$ cat config.mk
export PLATFORM = ihp-sg13g2
export DESIGN_NAME = layer_pingpong_control
export DESIGN_NICKNAME = d
export VERILOG_FILES = /design/src/rtl/layer_pingpong_control.sv
export SDC_FILE = /design/constraint.sdc
export NUM_CORES = 1
export LEC_CHECK = 0
export ABC_AREA = 1
export BUFFER_PORTS_ARGS = -buffer_cell sg13g2_buf_4
export CORE_AREA = 20 20 146 149
export CTS_BUF_LIST = sg13g2_buf_4
export CTS_CLUSTER_SIZE = 8
export DETAILED_ROUTE_END_ITERATION = 16
export DIE_AREA = 0 0 166 169
export GPL_ROUTABILITY_DRIVEN = 0
export GPL_TIMING_DRIVEN = 0
export PLACE_DENSITY = 0.88
export SLEW_MARGIN = 15
export SYNTH_ARGS = -nofsm -noshare
export SYNTH_HDL_FRONTEND = slang
export SYNTH_SLANG_ARGS = --single-unit
$ cat constraint.sdc
create_clock -name clock -period 1.5 [get_ports clock]
set_input_delay 0.225 -clock clock [delete_from_list [all_inputs] [get_ports clock]]
set_output_delay 0.225 -clock clock [all_outputs]
set_load 0.005 [all_outputs]
$ cat src/rtl/layer_pingpong_control.sv
// Ping-pong controller between a producer and a consumer layer: sequences both
// layers through two feature RAM banks and muxes each bank to its current owner.
module layer_pingpong_control #(
   parameter int ADDR_WIDTH = 9,
   parameter int Q_WIDTH    = 64,
   parameter int NUM_FRAMES = 4,
   parameter int CNT_WIDTH  = 8
) (
   input  logic                  clock,
   input  logic                  reset,
   input  logic                  enable,
   output logic                  all_done,
   output logic                  prod_enable,
   output logic                  prod_reset,
   input  logic                  prod_done,
   output logic                  cons_enable,
   output logic                  cons_reset,
   input  logic                  cons_done,
   input  logic [ADDR_WIDTH-1:0] prod_addr_a,
   input  logic [ADDR_WIDTH-1:0] prod_addr_b,
   input  logic                  prod_wren_a,
   input  logic                  prod_wren_b,
   input  logic [ADDR_WIDTH-1:0] cons_addr_a,
   input  logic [ADDR_WIDTH-1:0] cons_addr_b,
   input  logic                  cons_rden_a,
   input  logic                  cons_rden_b,
   output logic [Q_WIDTH-1:0]    cons_q_a,
   output logic [Q_WIDTH-1:0]    cons_q_b,
   output logic [ADDR_WIDTH-1:0] bank0_addr_a,
   output logic [ADDR_WIDTH-1:0] bank0_addr_b,
   output logic                  bank0_rden_a,
   output logic                  bank0_rden_b,
   output logic                  bank0_wren_a,
   output logic                  bank0_wren_b,
   input  logic [Q_WIDTH-1:0]    bank0_q_a,
   input  logic [Q_WIDTH-1:0]    bank0_q_b,
   output logic [ADDR_WIDTH-1:0] bank1_addr_a,
   output logic [ADDR_WIDTH-1:0] bank1_addr_b,
   output logic                  bank1_rden_a,
   output logic                  bank1_rden_b,
   output logic                  bank1_wren_a,
   output logic                  bank1_wren_b,
   input  logic [Q_WIDTH-1:0]    bank1_q_a,
   input  logic [Q_WIDTH-1:0]    bank1_q_b,
   output logic                  prod_bank,
   output logic                  cons_bank,
   output logic [CNT_WIDTH-1:0]  frame_count
);

   localparam logic [2:0] P_IDLE = 3'd0;
   localparam logic [2:0] P_CLR  = 3'd1;
   localparam logic [2:0] P_RUN  = 3'd2;
   localparam logic [2:0] P_WAIT = 3'd3;
   localparam logic [2:0] P_FIN  = 3'd4;

   localparam logic [1:0] C_IDLE = 2'd0;
   localparam logic [1:0] C_CLR  = 2'd1;
   localparam logic [1:0] C_RUN  = 2'd2;
   localparam logic [1:0] C_FIN  = 2'd3;

   localparam logic [CNT_WIDTH-1:0] LAST_CNT = CNT_WIDTH'(NUM_FRAMES);

   logic [2:0]           p_state_q, p_state_d;
   logic [1:0]           c_state_q, c_state_d;
   logic [1:0]           full_q, full_d;
   logic                 prod_bank_q, prod_bank_d;
   logic                 cons_bank_q, cons_bank_d;
   logic [CNT_WIDTH-1:0] prod_cnt_q, prod_cnt_d;
   logic [CNT_WIDTH-1:0] cons_cnt_q, cons_cnt_d;
   logic                 set_full, clr_full;

   assign set_full = enable && (p_state_q == P_RUN) && prod_done;
   assign clr_full = enable && (c_state_q == C_RUN) && cons_done;

   always_comb begin
      p_state_d   = p_state_q;
      c_state_d   = c_state_q;
      full_d      = full_q;
      prod_bank_d = prod_bank_q;
      cons_bank_d = cons_bank_q;
      prod_cnt_d  = prod_cnt_q;
      cons_cnt_d  = cons_cnt_q;
      if (!enable) begin
         // Abort: everything returns to its power-on state, restart is from bank 0
         p_state_d   = P_IDLE;
         c_state_d   = C_IDLE;
         full_d      = '0;
         prod_bank_d = 1'b0;
         cons_bank_d = 1'b0;
         prod_cnt_d  = '0;
         cons_cnt_d  = '0;
      end else begin
         case (p_state_q)
            P_IDLE: p_state_d = P_CLR;
            P_CLR:  p_state_d = P_RUN;
            P_RUN: begin
               if (prod_done) begin
                  prod_bank_d = ~prod_bank_q;
                  prod_cnt_d  = prod_cnt_q + CNT_WIDTH'(1);
                  p_state_d   = (prod_cnt_q + CNT_WIDTH'(1) == LAST_CNT) ? P_FIN : P_WAIT;
               end
            end
            P_WAIT: if (!full_q[prod_bank_q]) p_state_d = P_CLR;
            P_FIN:  p_state_d = P_FIN;
            default: p_state_d = P_IDLE;
         endcase

         case (c_state_q)
            C_IDLE: if (full_q[cons_bank_q]) c_state_d = C_CLR;
            C_CLR:  c_state_d = C_RUN;
            C_RUN: begin
               if (cons_done) begin
                  cons_bank_d = ~cons_bank_q;
                  cons_cnt_d  = cons_cnt_q + CNT_WIDTH'(1);
                  c_state_d   = (cons_cnt_q + CNT_WIDTH'(1) == LAST_CNT) ? C_FIN : C_IDLE;
               end
            end
            default: c_state_d = C_FIN;
         endcase

         if (set_full) full_d[prod_bank_q] = 1'b1;
         if (clr_full) full_d[cons_bank_q] = 1'b0;
      end
   end

   always_ff @(posedge clock or negedge reset) begin
      if (!reset) begin
         p_state_q   <= P_IDLE;
         c_state_q   <= C_IDLE;
         full_q      <= '0;
         prod_bank_q <= 1'b0;
         cons_bank_q <= 1'b0;
         prod_cnt_q  <= '0;
         cons_cnt_q  <= '0;
      end else begin
         p_state_q   <= p_state_d;
         c_state_q   <= c_state_d;
         full_q      <= full_d;
         prod_bank_q <= prod_bank_d;
         cons_bank_q <= cons_bank_d;
         prod_cnt_q  <= prod_cnt_d;
         cons_cnt_q  <= cons_cnt_d;
      end
   end

   assert property (@(posedge clock) disable iff (!reset)
      !(set_full && clr_full && (prod_bank_q == cons_bank_q)));

   assign prod_reset  = (p_state_q == P_CLR);
   assign prod_enable = (p_state_q == P_RUN);
   assign cons_reset  = (c_state_q == C_CLR);
   assign cons_enable = (c_state_q == C_RUN);
   assign all_done    = (c_state_q == C_FIN);
   assign prod_bank   = prod_bank_q;
   assign cons_bank   = cons_bank_q;
   assign frame_count = cons_cnt_q;
   assign cons_q_a    = cons_bank_q ? bank1_q_a : bank0_q_a;
   assign cons_q_b    = cons_bank_q ? bank1_q_b : bank0_q_b;

   // Producer ownership wins; the consumer only ever holds the other bank
   always_comb begin
      bank0_addr_a = '0;
      bank0_addr_b = '0;
      bank0_rden_a = 1'b0;
      bank0_rden_b = 1'b0;
      bank0_wren_a = 1'b0;
      bank0_wren_b = 1'b0;
      bank1_addr_a = '0;
      bank1_addr_b = '0;
      bank1_rden_a = 1'b0;
      bank1_rden_b = 1'b0;
      bank1_wren_a = 1'b0;
      bank1_wren_b = 1'b0;
      if (prod_enable && !prod_bank_q) begin
         bank0_addr_a = prod_addr_a;
         bank0_addr_b = prod_addr_b;
         bank0_wren_a = prod_wren_a;
         bank0_wren_b = prod_wren_b;
      end else if (cons_enable && !cons_bank_q) begin
         bank0_addr_a = cons_addr_a;
         bank0_addr_b = cons_addr_b;
         bank0_rden_a = cons_rden_a;
         bank0_rden_b = cons_rden_b;
      end
      if (prod_enable && prod_bank_q) begin
         bank1_addr_a = prod_addr_a;
         bank1_addr_b = prod_addr_b;
         bank1_wren_a = prod_wren_a;
         bank1_wren_b = prod_wren_b;
      end else if (cons_enable && cons_bank_q) begin
         bank1_addr_a = cons_addr_a;
         bank1_addr_b = cons_addr_b;
         bank1_rden_a = cons_rden_a;
         bank1_rden_b = cons_rden_b;
      end
   end

endmodule

## After elaboration in Yosys (flattened, before gate mapping)

Index checks and enable logic that the tools add are counted.

- Register bits after elaboration: 25
- Bits in latches: 0
- Memory bits (writable): 0
- ROM bits: 0
- Input port bits: 301
- Memories kept: 0

- Add/sub/neg operators: 2
- $mul: 0
- Div/mod/pow operators: 0
- Order comparisons: 4
- Equal/unequal tests: 17
- Shift operators: 0
- Muxes and demuxes: 56
- Bitwise logic cells: 5
- Reductions and logical operators: 18

Operators by type and width:

| cell | count |
|---|---|
| $mux 64 | 2 |
| $mux 9 | 8 |
| $mux 8 | 6 |
| $mux 1 | 24 |
| $add 8x1->8 const B | 2 |
| $eq 8x3->1 const B | 2 |
| $mux 2 | 8 |
| $pmux 3 s5 | 1 |
| $mux 3 | 4 |
| $logic_and 1x1->1 | 10 |
| $ne 2x1->1 const B | 4 |
| $reduce_and 2->1 | 4 |
| $eq 3x2->1 const B | 2 |
| $ne 3x2->1 const B | 2 |
| $ne 3x3->1 const B | 2 |
| $pmux 2 s3 | 1 |
| $eq 2x2->1 const B | 2 |
| $lt 1x2->1 const B | 2 |
| $eq 3x1->1 const B | 1 |
| $eq 3x3->1 const B | 1 |
| $logic_not 3->1 | 1 |
| $and 2x2->2 | 1 |
| $demux 1 s1 | 2 |
| $eq 2x1->1 const B | 1 |
| other kinds (6) | 9 |

## Depth between registers and ports, before layout

Gate-level depths: netlist of the first run.

- Word-level depth: 10
- Gate-level depth with buffers: 12

## Worst setup path before layout of the first run

OpenSTA, ideal clock, no wires.

- Path kind: register to output
- From: register p_state_q[2]
- To: output bank0_addr_a[8]
- Arrival: 0.889 ns
- Data required time: 1.275 ns
- Setup slack: 0.386 ns
- Cell stages (with the launch flop): 8
- Path buffers: 2
- Cell sequence: dfrbpq_1 > nor3_2 > inv_2 > nor2_1 > inv_2 > buf_4 > buf_8 > o21ai_1

- Cells in the longest elaborated chain, start to end: 3

Ends and longest elaborated chain:

| item | RTL line | RTL |
|---|---|---|
| start: declaration | 63 | `logic [2:0] p_state_q, p_state_d;` |
| start signal: assignment | 136 | `p_state_q <= p_state_d;` |
| $eq 3x2->1 | 150 | `assign prod_enable = (p_state_q == P_RUN);` |
| named net prod_enable | 13 | `output logic prod_enable,` |
| $logic_and 1x1->1 | 174 | `if (prod_enable && !prod_bank_q) begin` |
| $mux 9 | 174 |  |
| end: declaration | 29 | `output logic [ADDR_WIDTH-1:0] bank0_addr_a,` |

The timed path passes the listed nets, and every way through them passes these cells.

## Final worst setup path of the first run

- From: register c_state_q[1]
- To: output bank0_addr_b[1]

- Cells in the longest elaborated chain, start to end: 4

Ends and longest elaborated chain:

| item | RTL line | RTL |
|---|---|---|
| start: declaration | 64 | `logic [1:0] c_state_q, c_state_d;` |
| start signal: assignment | 137 | `c_state_q <= c_state_d;` |
| $eq 2x2->1 | 152 | `assign cons_enable = (c_state_q == C_RUN);` |
| $logic_and 1x1->1 | 179 | `end else if (cons_enable && !cons_bank_q) begin` |
| $mux 9 | 179 |  |
| $mux 9 | 174 |  |
| end: declaration | 30 | `output logic [ADDR_WIDTH-1:0] bank0_addr_b,` |

No other way between the ends.

==> metrics.txt, run 1 <==
peak supply drop 0.005622 V; post-route setup slack -0.1778 ns; Nets 1337; first-pass GRT wire length 63170 um; Root Buffer buf_4; antenna fix cells 0; DR vias 6905; sw power 1.694 mW; site row count 33; Leak Pwr 298.8 nW; max-fanout violation count 0; fillers 302; clk sinks 25; Non-Filler Instances 1037; largest area contributor in the synthesized netlist mux2_1; Worst Tran Pin Value 0.2749 ns; Mean Syn Cell Area 13.63 sq um; CP required 1.27 ns; Hold WS 0.2365 ns; Crit Path Category reg2out; Synth Net Count 741; Reg2Reg Setup Slack 0 ns; n_taps 0; drt wl/cell 51.14 um; die height 169 um; critical path launch point type register; share of cells above drive strength 1 0.5622; CTS Buf Count 5; HP Class in2reg; Hold-fix buffers, CTS 0; R2R Path End p_state_q[0]; Seq/Total Area, Yosys 0.2042; Layout area overhead 144.8%; crit path cell chain inv_4 -> nor2_2 -> inv_2 -> nor2_2 -> buf_8 -> buf_1 -> nand3_1 -> o21ai_1 -> buf_4; CP max FO 6; cell with the most instances after synthesis mux2_1; Inst Count DP 960; Cell Area, Synth 5998 sq um; Overall Power 4.889 mW; CP max stage delay 0.22 ns; Port-buffer cells 487; vias per inst 6.659; Cell Pwr Density 333.0 nW/um^2; Max clock buf depth 2; Net Sw Frac 0.3465; Congestion Overflow GR 0; final hold violations 0; Seq pwr share 0.212; slowest CP cell dfrbpq_2; vias in the first global route 5988; failing checks setup timing; most frequent CP cell nor2_2; area of the multi-input gates 4180 sq um; Max Cap Viol 0; setup TNS after final layout -2.113 ns; crit share post-route 1.119; part of the power in the clock network 0.061; Setup crit start c_state_q[1]; CTS clk-pin slew, worst paths 0.06 ns; worst clock skew 0.007710 ns; status finished with violations; RSZ-0062 raised after global routing yes; Detailed Routing Iterations Pass 1 5; top cell type's share of synthesized area 0.3872; Synth Instances 440; Tmin final 1.678 ns; synth cell count leaders mux2_1 (128), inv_1 (52), o21ai_1 (51); DRC viols 0; slew margin rel. 0.8904; Pint 3.195 mW; Unique masters post-synth 23; # setup viols final 45; Crit. End Element output port; largest net degree at the start of global routing 9; fmax 0.5960 GHz; Starting Density 0.3824; synth warn 1; Register Area 1237 sq um; CP Capture Point bank0_addr_b[1]; final core occ 0.9359; placed wire-length estimate 41430 um; Core Region 15690 sq um; Worst Reg-to-Reg Cells 15; Die Wd 166 um; Logic pwr share 0.727; Top FF cell, synth dfrbpq_1; Worst EP arrival 1.45 ns; Die ar. 28050 sq um; RR Startpoint p_state_q[1]; WL final 53040 um; post-route ant nets 0; initial antenna violation count 0; H-Tree Depth 2; I/O Pins 488; number of DRC markers in iteration 0 899; CTS tree built; Pins Over Slew Limit 0; number of synthesized register bits 25; total track usage 0.2218; ranking of synthesized cells by area mux2_1 (39%), dfrbpq_1 (20%), o21ai_1 (7.7%); Clk Latency, worst-skew pair 0.21 ns
what timing repair did:
action | 4_1_cts | 5_1_grt
resized for setup | 63 | 53
pin swaps | 9 | 35
setup buffers | 59 | 28
setup endpoints to repair | 154 | 133
logic make-up after synthesis:
| group | synth area share |
|---|---|
| muxes | 0.3872 |
| AOI/OAI and AO/OA | 0.1038 |
| xor gates and xnor gates | 0.004840 |
| and+or+nand+nor | 0.1921 |
| DFF | 0.2042 |
| buffers and inverters | 0.1080 |
layout by cell type, fill, tap and decap left out, types with 2 or more instances in the layout:
cell type	Yosys	routed
nand4_1	4	4
buf_4	2	499
xnor2_1	2	2
nor2_2	4	10
nand3_1	44	44
o21ai_1	51	51
nor2_1	26	20
inv_2	4	5
inv_1	52	52
inv_4	0	2
a21oi_1	16	16
buf_1	14	82
mux2_1	128	126
nand2_1	26	25
nand2b_1	3	3
nor3_2	2	4
dfrbpq_1	25	18
buf_16	0	13
buf_2	7	13
buf_8	6	16
nor3_1	11	9
mux2_2	0	2
dfrbpq_2	0	7
nand2_2	10	11
how the worst min path moves through the flow:
stage	slack, ns	to	from	depth (start not counted)
floorplan	0.27	full_q[1]	full_q[1]	2
global placement	0.29	full_q[1]	full_q[1]	2
detailed placement	0.30	full_q[1]	full_q[1]	2
CTS	0.23	frame_count[1]	enable	3
global route	0.24	frame_count[1]	enable	3
finish	0.24	frame_count[1]	enable	3
critical path: cells and delay by family (launching register included):
family | cells | cell delay [ns]
flops | 1 | 0.22
compound gates | 1 | 0.13
simple gates | 3 | 0.39
buf+inv | 5 | 0.49
power by group through the flow:
stage | Clock [mW] | Sequential [mW] | Combinational (mW)
after floorplan | 0 | 1.02 | 1.06
after global placement | 0 | 1.03 | 2.66
after detailed placement | 0 | 1.03 | 2.78
after CTS | 0.283 | 1.03 | 3.13
after global routing | 0.320 | 1.04 | 3.64
final | 0.298 | 1.04 | 3.55
flip-flops by register name, indices dropped and copies added (netlist names):
register	count
prod_cnt_q	8
p_state_q	3
full_q	2
frame_count	8
c_state_q	2
prod_bank	1
cons_bank	1
routing by layer:
layer | GRT usage | part of all wire | wire length, um
Metal5 | 0.01065 | 0.024 | 1264
Metal4 | 0.02642 | 0.12 | 6383
Metal3 | 0.3700 | 0.45 | 23840
Metal2 | 0.4969 | 0.41 | 21550
cell type report:
cell class                      count  area share
Timing Repair Buffer              593      0.5722
Sequential cell                    25     0.08428
Clock buffer                        5    0.004943
Buffer                             25     0.03065
Inverter                           56     0.02212
Clock inverter                      3    0.001112
Multi-Input combinational cell    330      0.2847
per-stage QoR:
stage	instance area, sq um	setup slack [ns]
global route	14680	-0.2152
global placement	13070	0.03652
finish	14680	-0.1778
CTS	14120	-0.01848
floorplan	5998	0.3860
detailed placement	13310	-0.3239
No activity file was read; power rests on OpenSTA's default activity.
==> inputs of run 2 (changes only) <==
Settings changed: BUFFER_PORTS_ARGS -buffer_cell sg13g2_buf_4 to default, CORE_AREA 20 20 146 149 to 20 20 148 151, DIE_AREA 0 0 166 169 to 0 0 168 171, DONT_BUFFER_PORTS from default to 1, PLACE_DENSITY 0.88 to default.
==> metrics.txt, run 2 (synthesis gave the netlist of run 1 again) <==
Nets 807; Net Sw Frac 0.3443; DR vias 3843; Logic pwr share 0.612; Tmin final 1.676 ns; crit share post-route 1.117; Root Buffer buf_4; Pint 2.219 mW; CP required 1.27 ns; number of DRC markers in iteration 0 294; clk sinks 25; critical path launch point type register; vias per inst 7.580; sw power 1.165 mW; Inst Count DP 459; site row count 33; Port-buffer cells 0; DRC viols 0; H-Tree Depth 2; post-route ant nets 0; status finished with violations; Detailed Routing Iterations Pass 1 4; peak supply drop 0.009754 V; placed wire-length estimate 29120 um; CTS tree built; fmax 0.5968 GHz; slew margin rel. 0.8830; Die ar. 28730 sq um; Leak Pwr 595.9 nW; Max Cap Viol 0; most common cell after layout, fill and taps aside mux2_1; DP Area 6136 sq um; Hold-fix buffers, CTS 0; CP max stage delay 0.26 ns; most frequent CP cell buf_16; vias in the first global route 3674; Cell Pwr Density 469.5 nW/um^2; Pins Over Slew Limit 0; WL final 32510 um; # setup viols final 40; antenna fix cells 0; Congestion Overflow GR 0; I/O Pins 488; Starting Density 0.3766; drt wl/cell 64.12 um; Clk Latency, worst-skew pair 0.20 ns; initial antenna violation count 0; fin area 7209 sq um; RSZ-0062 raised after global routing yes; CTS clk-pin slew, worst paths 0.05 ns; total track usage 0.1444; Max clock buf depth 2; final hold violations 0; Crit. End Element output port; share of cells above drive strength 1 0.2150; Worst Tran Pin Value 0.2934 ns; worst clock skew 0.005110 ns; Core Region 15930 sq um; max-fanout violation count 0; Non-Filler Instances 507; die height 171 um; most frequent cells in the layout mux2_1 (122), inv_1 (54), o21ai_1 (51), nand3_1 (44); HP Class in2async; post-route setup slack -0.1757 ns; Crit Path Category reg2out; part of the power in the clock network 0.084; failing checks setup timing; Die Wd 168 um; slowest CP cell nor3_2; largest net degree at the start of global routing 26; Layout area overhead 20.18%; Worst EP arrival 1.45 ns; CTS Buf Count 5; CP max FO 8; Seq pwr share 0.304; first-pass GRT wire length 41900 um; fillers 951; n_taps 0; crit path cell chain nor3_2 -> inv_2 -> buf_1 -> nor2_2 -> inv_2 -> buf_8 -> buf_16 -> buf_16 -> buf_16 -> o21ai_1
## run 2: cell types whose count changed in the layout (fill, tap and decap cells not counted), moves of 3 or more
cell / change
buf_1: -54
dfrbpq_1: +3
buf_4: -488
mux2_1: -4
buf_16: -3
buf_2: +15
dfrbpq_2: -3
mux2_2: +4
## run 2: power groups by stage
stage | logic [mW] | clock network (mW) | registers [mW]
3_5_place_dp | 1.50 | 0 | 1.03
6_report | 2.07 | 0.285 | 1.03
2_1_floorplan | 1.06 | 0 | 1.02
5_1_grt | 2.21 | 0.314 | 1.03
4_1_cts | 1.99 | 0.291 | 1.03
3_3_place_gp | 1.43 | 0 | 1.03
## run 2: critical path, delay by kind of cell, from the launching register on
kind,cells,cell delay (ns)
AO/OA/AOI/OAI,1,0.19
buffers and inverters,7,0.51
AND/OR/NAND/NOR,2,0.33
flip-flops,1,0.22
## run 2: timing repair
item / in CTS / in global routing
gates cloned: 0 / 0
pin swaps: 15 / 15
gates resized for setup: 86 / 32
setup buffers: 47 / 4
endpoints found under the setup margin: 157 / 141
## run 2: worst paths after layout
kind / slack, ns / from / endpoint / cells after the start
setup reg to reg: 0.12 / p_state_q[2] / p_state_q[1] / 11
max in group asynchronous: 1.35 / reset / prod_cnt_q[7] / 0
setup / recovery: -0.18 / p_state_q[2] / bank1_addr_b[1] / 10
hold reg to reg: 0.30 / full_q[1] / full_q[1] / 2
min in group clock: 0.18 / prod_done / prod_cnt_q[3] / 2
hold / removal: 0.12 / reset / frame_count[1] / 0
## run 2: final cells by class
| class | count | area, sq um | share of cell area |
|---|---|---|---|
| inverters | 56 | 313.9 | 0.04354 |
| clock buffers | 5 | 72.58 | 0.01007 |
| multi-input cells | 330 | 4199 | 0.5824 |
| flip-flops and latches | 25 | 1232 | 0.1709 |
| plain buffers | 28 | 435.5 | 0.06041 |
| repair buffers | 60 | 939.9 | 0.1304 |
| clock inverters | 3 | 16.33 | 0.002265 |
## run 2: layer usage
layer / part of all wire / up-vias / wire length, um / track usage
Metal1: - / 1674 / - / -
Metal2: 0.45 / 1883 / 14650 / 0.3356
Metal3: 0.47 / 268 / 15380 / 0.2322
Metal4: 0.069 / 18 / 2239 / 0.02085
Metal5: 0.0076 / - / 248 / 0.003920
## run 2: metrics by stage
stage	total power, mW	TNS (ns)	utilization	setup slack (ns)	hold slack [ns]
after floorplan	2.080	0	-	0.3860	0.2718
after global placement	2.457	0	0.3766	0.07378	0.2944
after detailed placement	2.530	-13.53	0.3853	-0.4453	0.2936
after CTS	3.303	-3.670	0.4436	-0.1470	0.1228
after global routing	3.554	-8.744	0.4526	-0.2667	0.1070
final	3.384	-4.677	0.4526	-0.1757	0.1205
==> inputs of run 3 (changes only) <==
Settings changed: ABC_AREA 1 to 0.
==> metrics.txt, run 3 <==
n_taps 0; largest area contributor in the synthesized netlist mux2_1; Congestion Overflow GR 0; Starting Density 0.3770; CP required 1.27 ns; Inst Count DP 445; RR Startpoint c_state_q[1]; H-Tree Depth 2; number of synthesized register bits 25; cell with the most instances after synthesis mux2_1; Max clock buf depth 2; Top FF cell, synth dfrbpq_1; Die ar. 28730 sq um; status finished, final reports clean; Leak Pwr 616.9 nW; most common cell after layout, fill and taps aside mux2_1; Tmin final 1.429 ns; final hold violations 0; Die Wd 168 um; die height 171 um; site row count 33; Hold Path End full_q[1]; Worst Reg-to-Reg Cells 7; worst clock skew 0.005378 ns; setup TNS after final layout 0 ns; Cell Pwr Density 265.0 nW/um^2; CTS tree built; Core Region 15930 sq um; Synth Instances 419; Crit. End Element output port; peak supply drop 0.003386 V; Nets 764; Seq/Total Area, Yosys 0.2040; Reg2Reg Setup Slack 0.33 ns; top cell type's share of synthesized area 0.3898; I/O Pins 488; max-fanout violation count 0; CP max FO 8; DRC viols 0; WL final 28830 um; R2R Path End frame_count[7]; CTS clk-pin slew, worst paths 0.05 ns; Port-buffer cells 0; Detailed Routing Iterations Pass 1 4; vias per inst 7.707; Non-Filler Instances 464; area of the multi-input gates 4342 sq um; Clk Latency, worst-skew pair 0.20 ns; ranking of synthesized cells by area mux2_1 (39%), dfrbpq_1 (20%), nand2_1 (9.4%); antenna fix cells 0; vias in the first global route 3597; critical path launch point type register; Max Cap Viol 0; HP Start enable; Worst Tran Pin Value 0.2797 ns; number of DRC markers in iteration 0 227; RSZ-0062 raised after global routing no; fillers 999; DR vias 3576; Root Buffer buf_4; Cell Area, Synth 6004 sq um; synth warn 1; slew margin rel. 0.8885; Layout area overhead 9.368%; Crit Path Category reg2out; synth cell count leaders mux2_1 (129), nand2_1 (78), o21ai_1 (41); share of cells above drive strength 1 0.1509; CTS Buf Count 5; total track usage 0.1289; HP Class in2reg; Worst EP arrival 1.20 ns; crit share post-route 0.9530; first-pass GRT wire length 37880 um; fmax 0.6996 GHz; Pins Over Slew Limit 0; Unique masters post-synth 29; # setup viols final 0; initial antenna violation count 0; placed wire-length estimate 26210 um; post-route ant nets 0; most frequent cells in the layout mux2_1 (129), nand2_1 (77), o21ai_1 (41), nor2_1 (27), buf_2 (24); worst hold path depth 2; Register Area 1236 sq um; Mean Syn Cell Area 14.33 sq um; Synth Net Count 720; Overall Power 1.740 mW; clk sinks 25; Hold-fix buffers, CTS 0; largest net degree at the start of global routing 26; drt wl/cell 62.13 um
[run 3: cell count changes in the layout (fill, tap and decap cells not counted), moves of 11 or more]
cell     change
a21oi_1     -11
buf_4       +12
inv_1       -38
nand2_1     +52
nand3_1     -39
nor2_2      -12
xnor2_1     +12
[run 3: stage by stage]
| step | hold WS, ns | util | worst slack [ns] | instance area, sq um |
|---|---|---|---|---|
| 2_1_floorplan | 0.2731 | - | 0.4932 | 6004 |
| 3_3_place_gp | 0.2931 | 0.3770 | 0.2773 | 6004 |
| 3_5_place_dp | 0.2951 | 0.3888 | -0.1962 | 6193 |
| 4_1_cts | 0.1163 | 0.4040 | 0.005627 | 6434 |
| 5_1_grt | 0.1098 | 0.4123 | 0.001273 | 6566 |
| 6_report | 0.1179 | 0.4123 | 0.07055 | 6566 |
[run 3: power breakdown]
part           internal [mW]  total, mW  switching (mW)
clock network          0.129      0.282           0.152
logic                  0.245      0.515           0.270
registers              0.932      0.942          0.0102
[run 3: worst max-delay path by stage]
stage                       from               to  slack, ns  cells past startpoint
detailed placement  p_state_q[0]  bank0_addr_a[0]      -0.20                      9
global placement    c_state_q[1]  bank0_addr_a[0]       0.28                      6
floorplan           p_state_q[0]     bank0_wren_a       0.49                      6
CTS                 p_state_q[0]  bank0_addr_a[6]      0.006                      9
global route           prod_bank  bank1_addr_b[6]      0.001                      8
finish              p_state_q[0]  bank1_addr_a[6]       0.07                      8
[run 3: layer usage]
layer	vias up	wire length (um)	track usage
Metal2	1773	11930	0.2729
Metal4	22	2002	0.02619
Metal1	1559	-	-
Metal5	-	189	0.002573
Metal3	222	14700	0.2225
[run 3: critical path: stages (launching register included)]
cell	delay, ns
dfrbpq_2	0.19
nand2b_1	0.08
buf_4	0.08
nor3_2	0.11
buf_4	0.12
buf_4	0.12
buf_8	0.09
buf_4	0.11
o21ai_1	0.13
[run 3: final cells by class]
cell class | count | area share
inverter | 13 | 0.01078
multi-input combinational | 348 | 0.6612
clock inverter | 3 | 0.002487
buffer | 32 | 0.05830
sequential | 25 | 0.1882
clock buffer | 5 | 0.01105
timing repair buffer | 38 | 0.06797
[run 3: repair_timing]
action | CTS | global route
setup buffers | 5 | 2
pin swaps | 7 | 15
gates resized for setup | 32 | 24
endpoints found under the setup margin | 109 | 97
[run 3: logic make-up after synthesis]
| kind of cell | after synthesis | synth area share |
|---|---|---|
| compound gates | 52 | 0.08280 |
| xor+xnor | 16 | 0.03868 |
| buf+inv | 46 | 0.07374 |
| flops | 25 | 0.2040 |
| mux | 129 | 0.3898 |
| simple gates | 151 | 0.2109 |
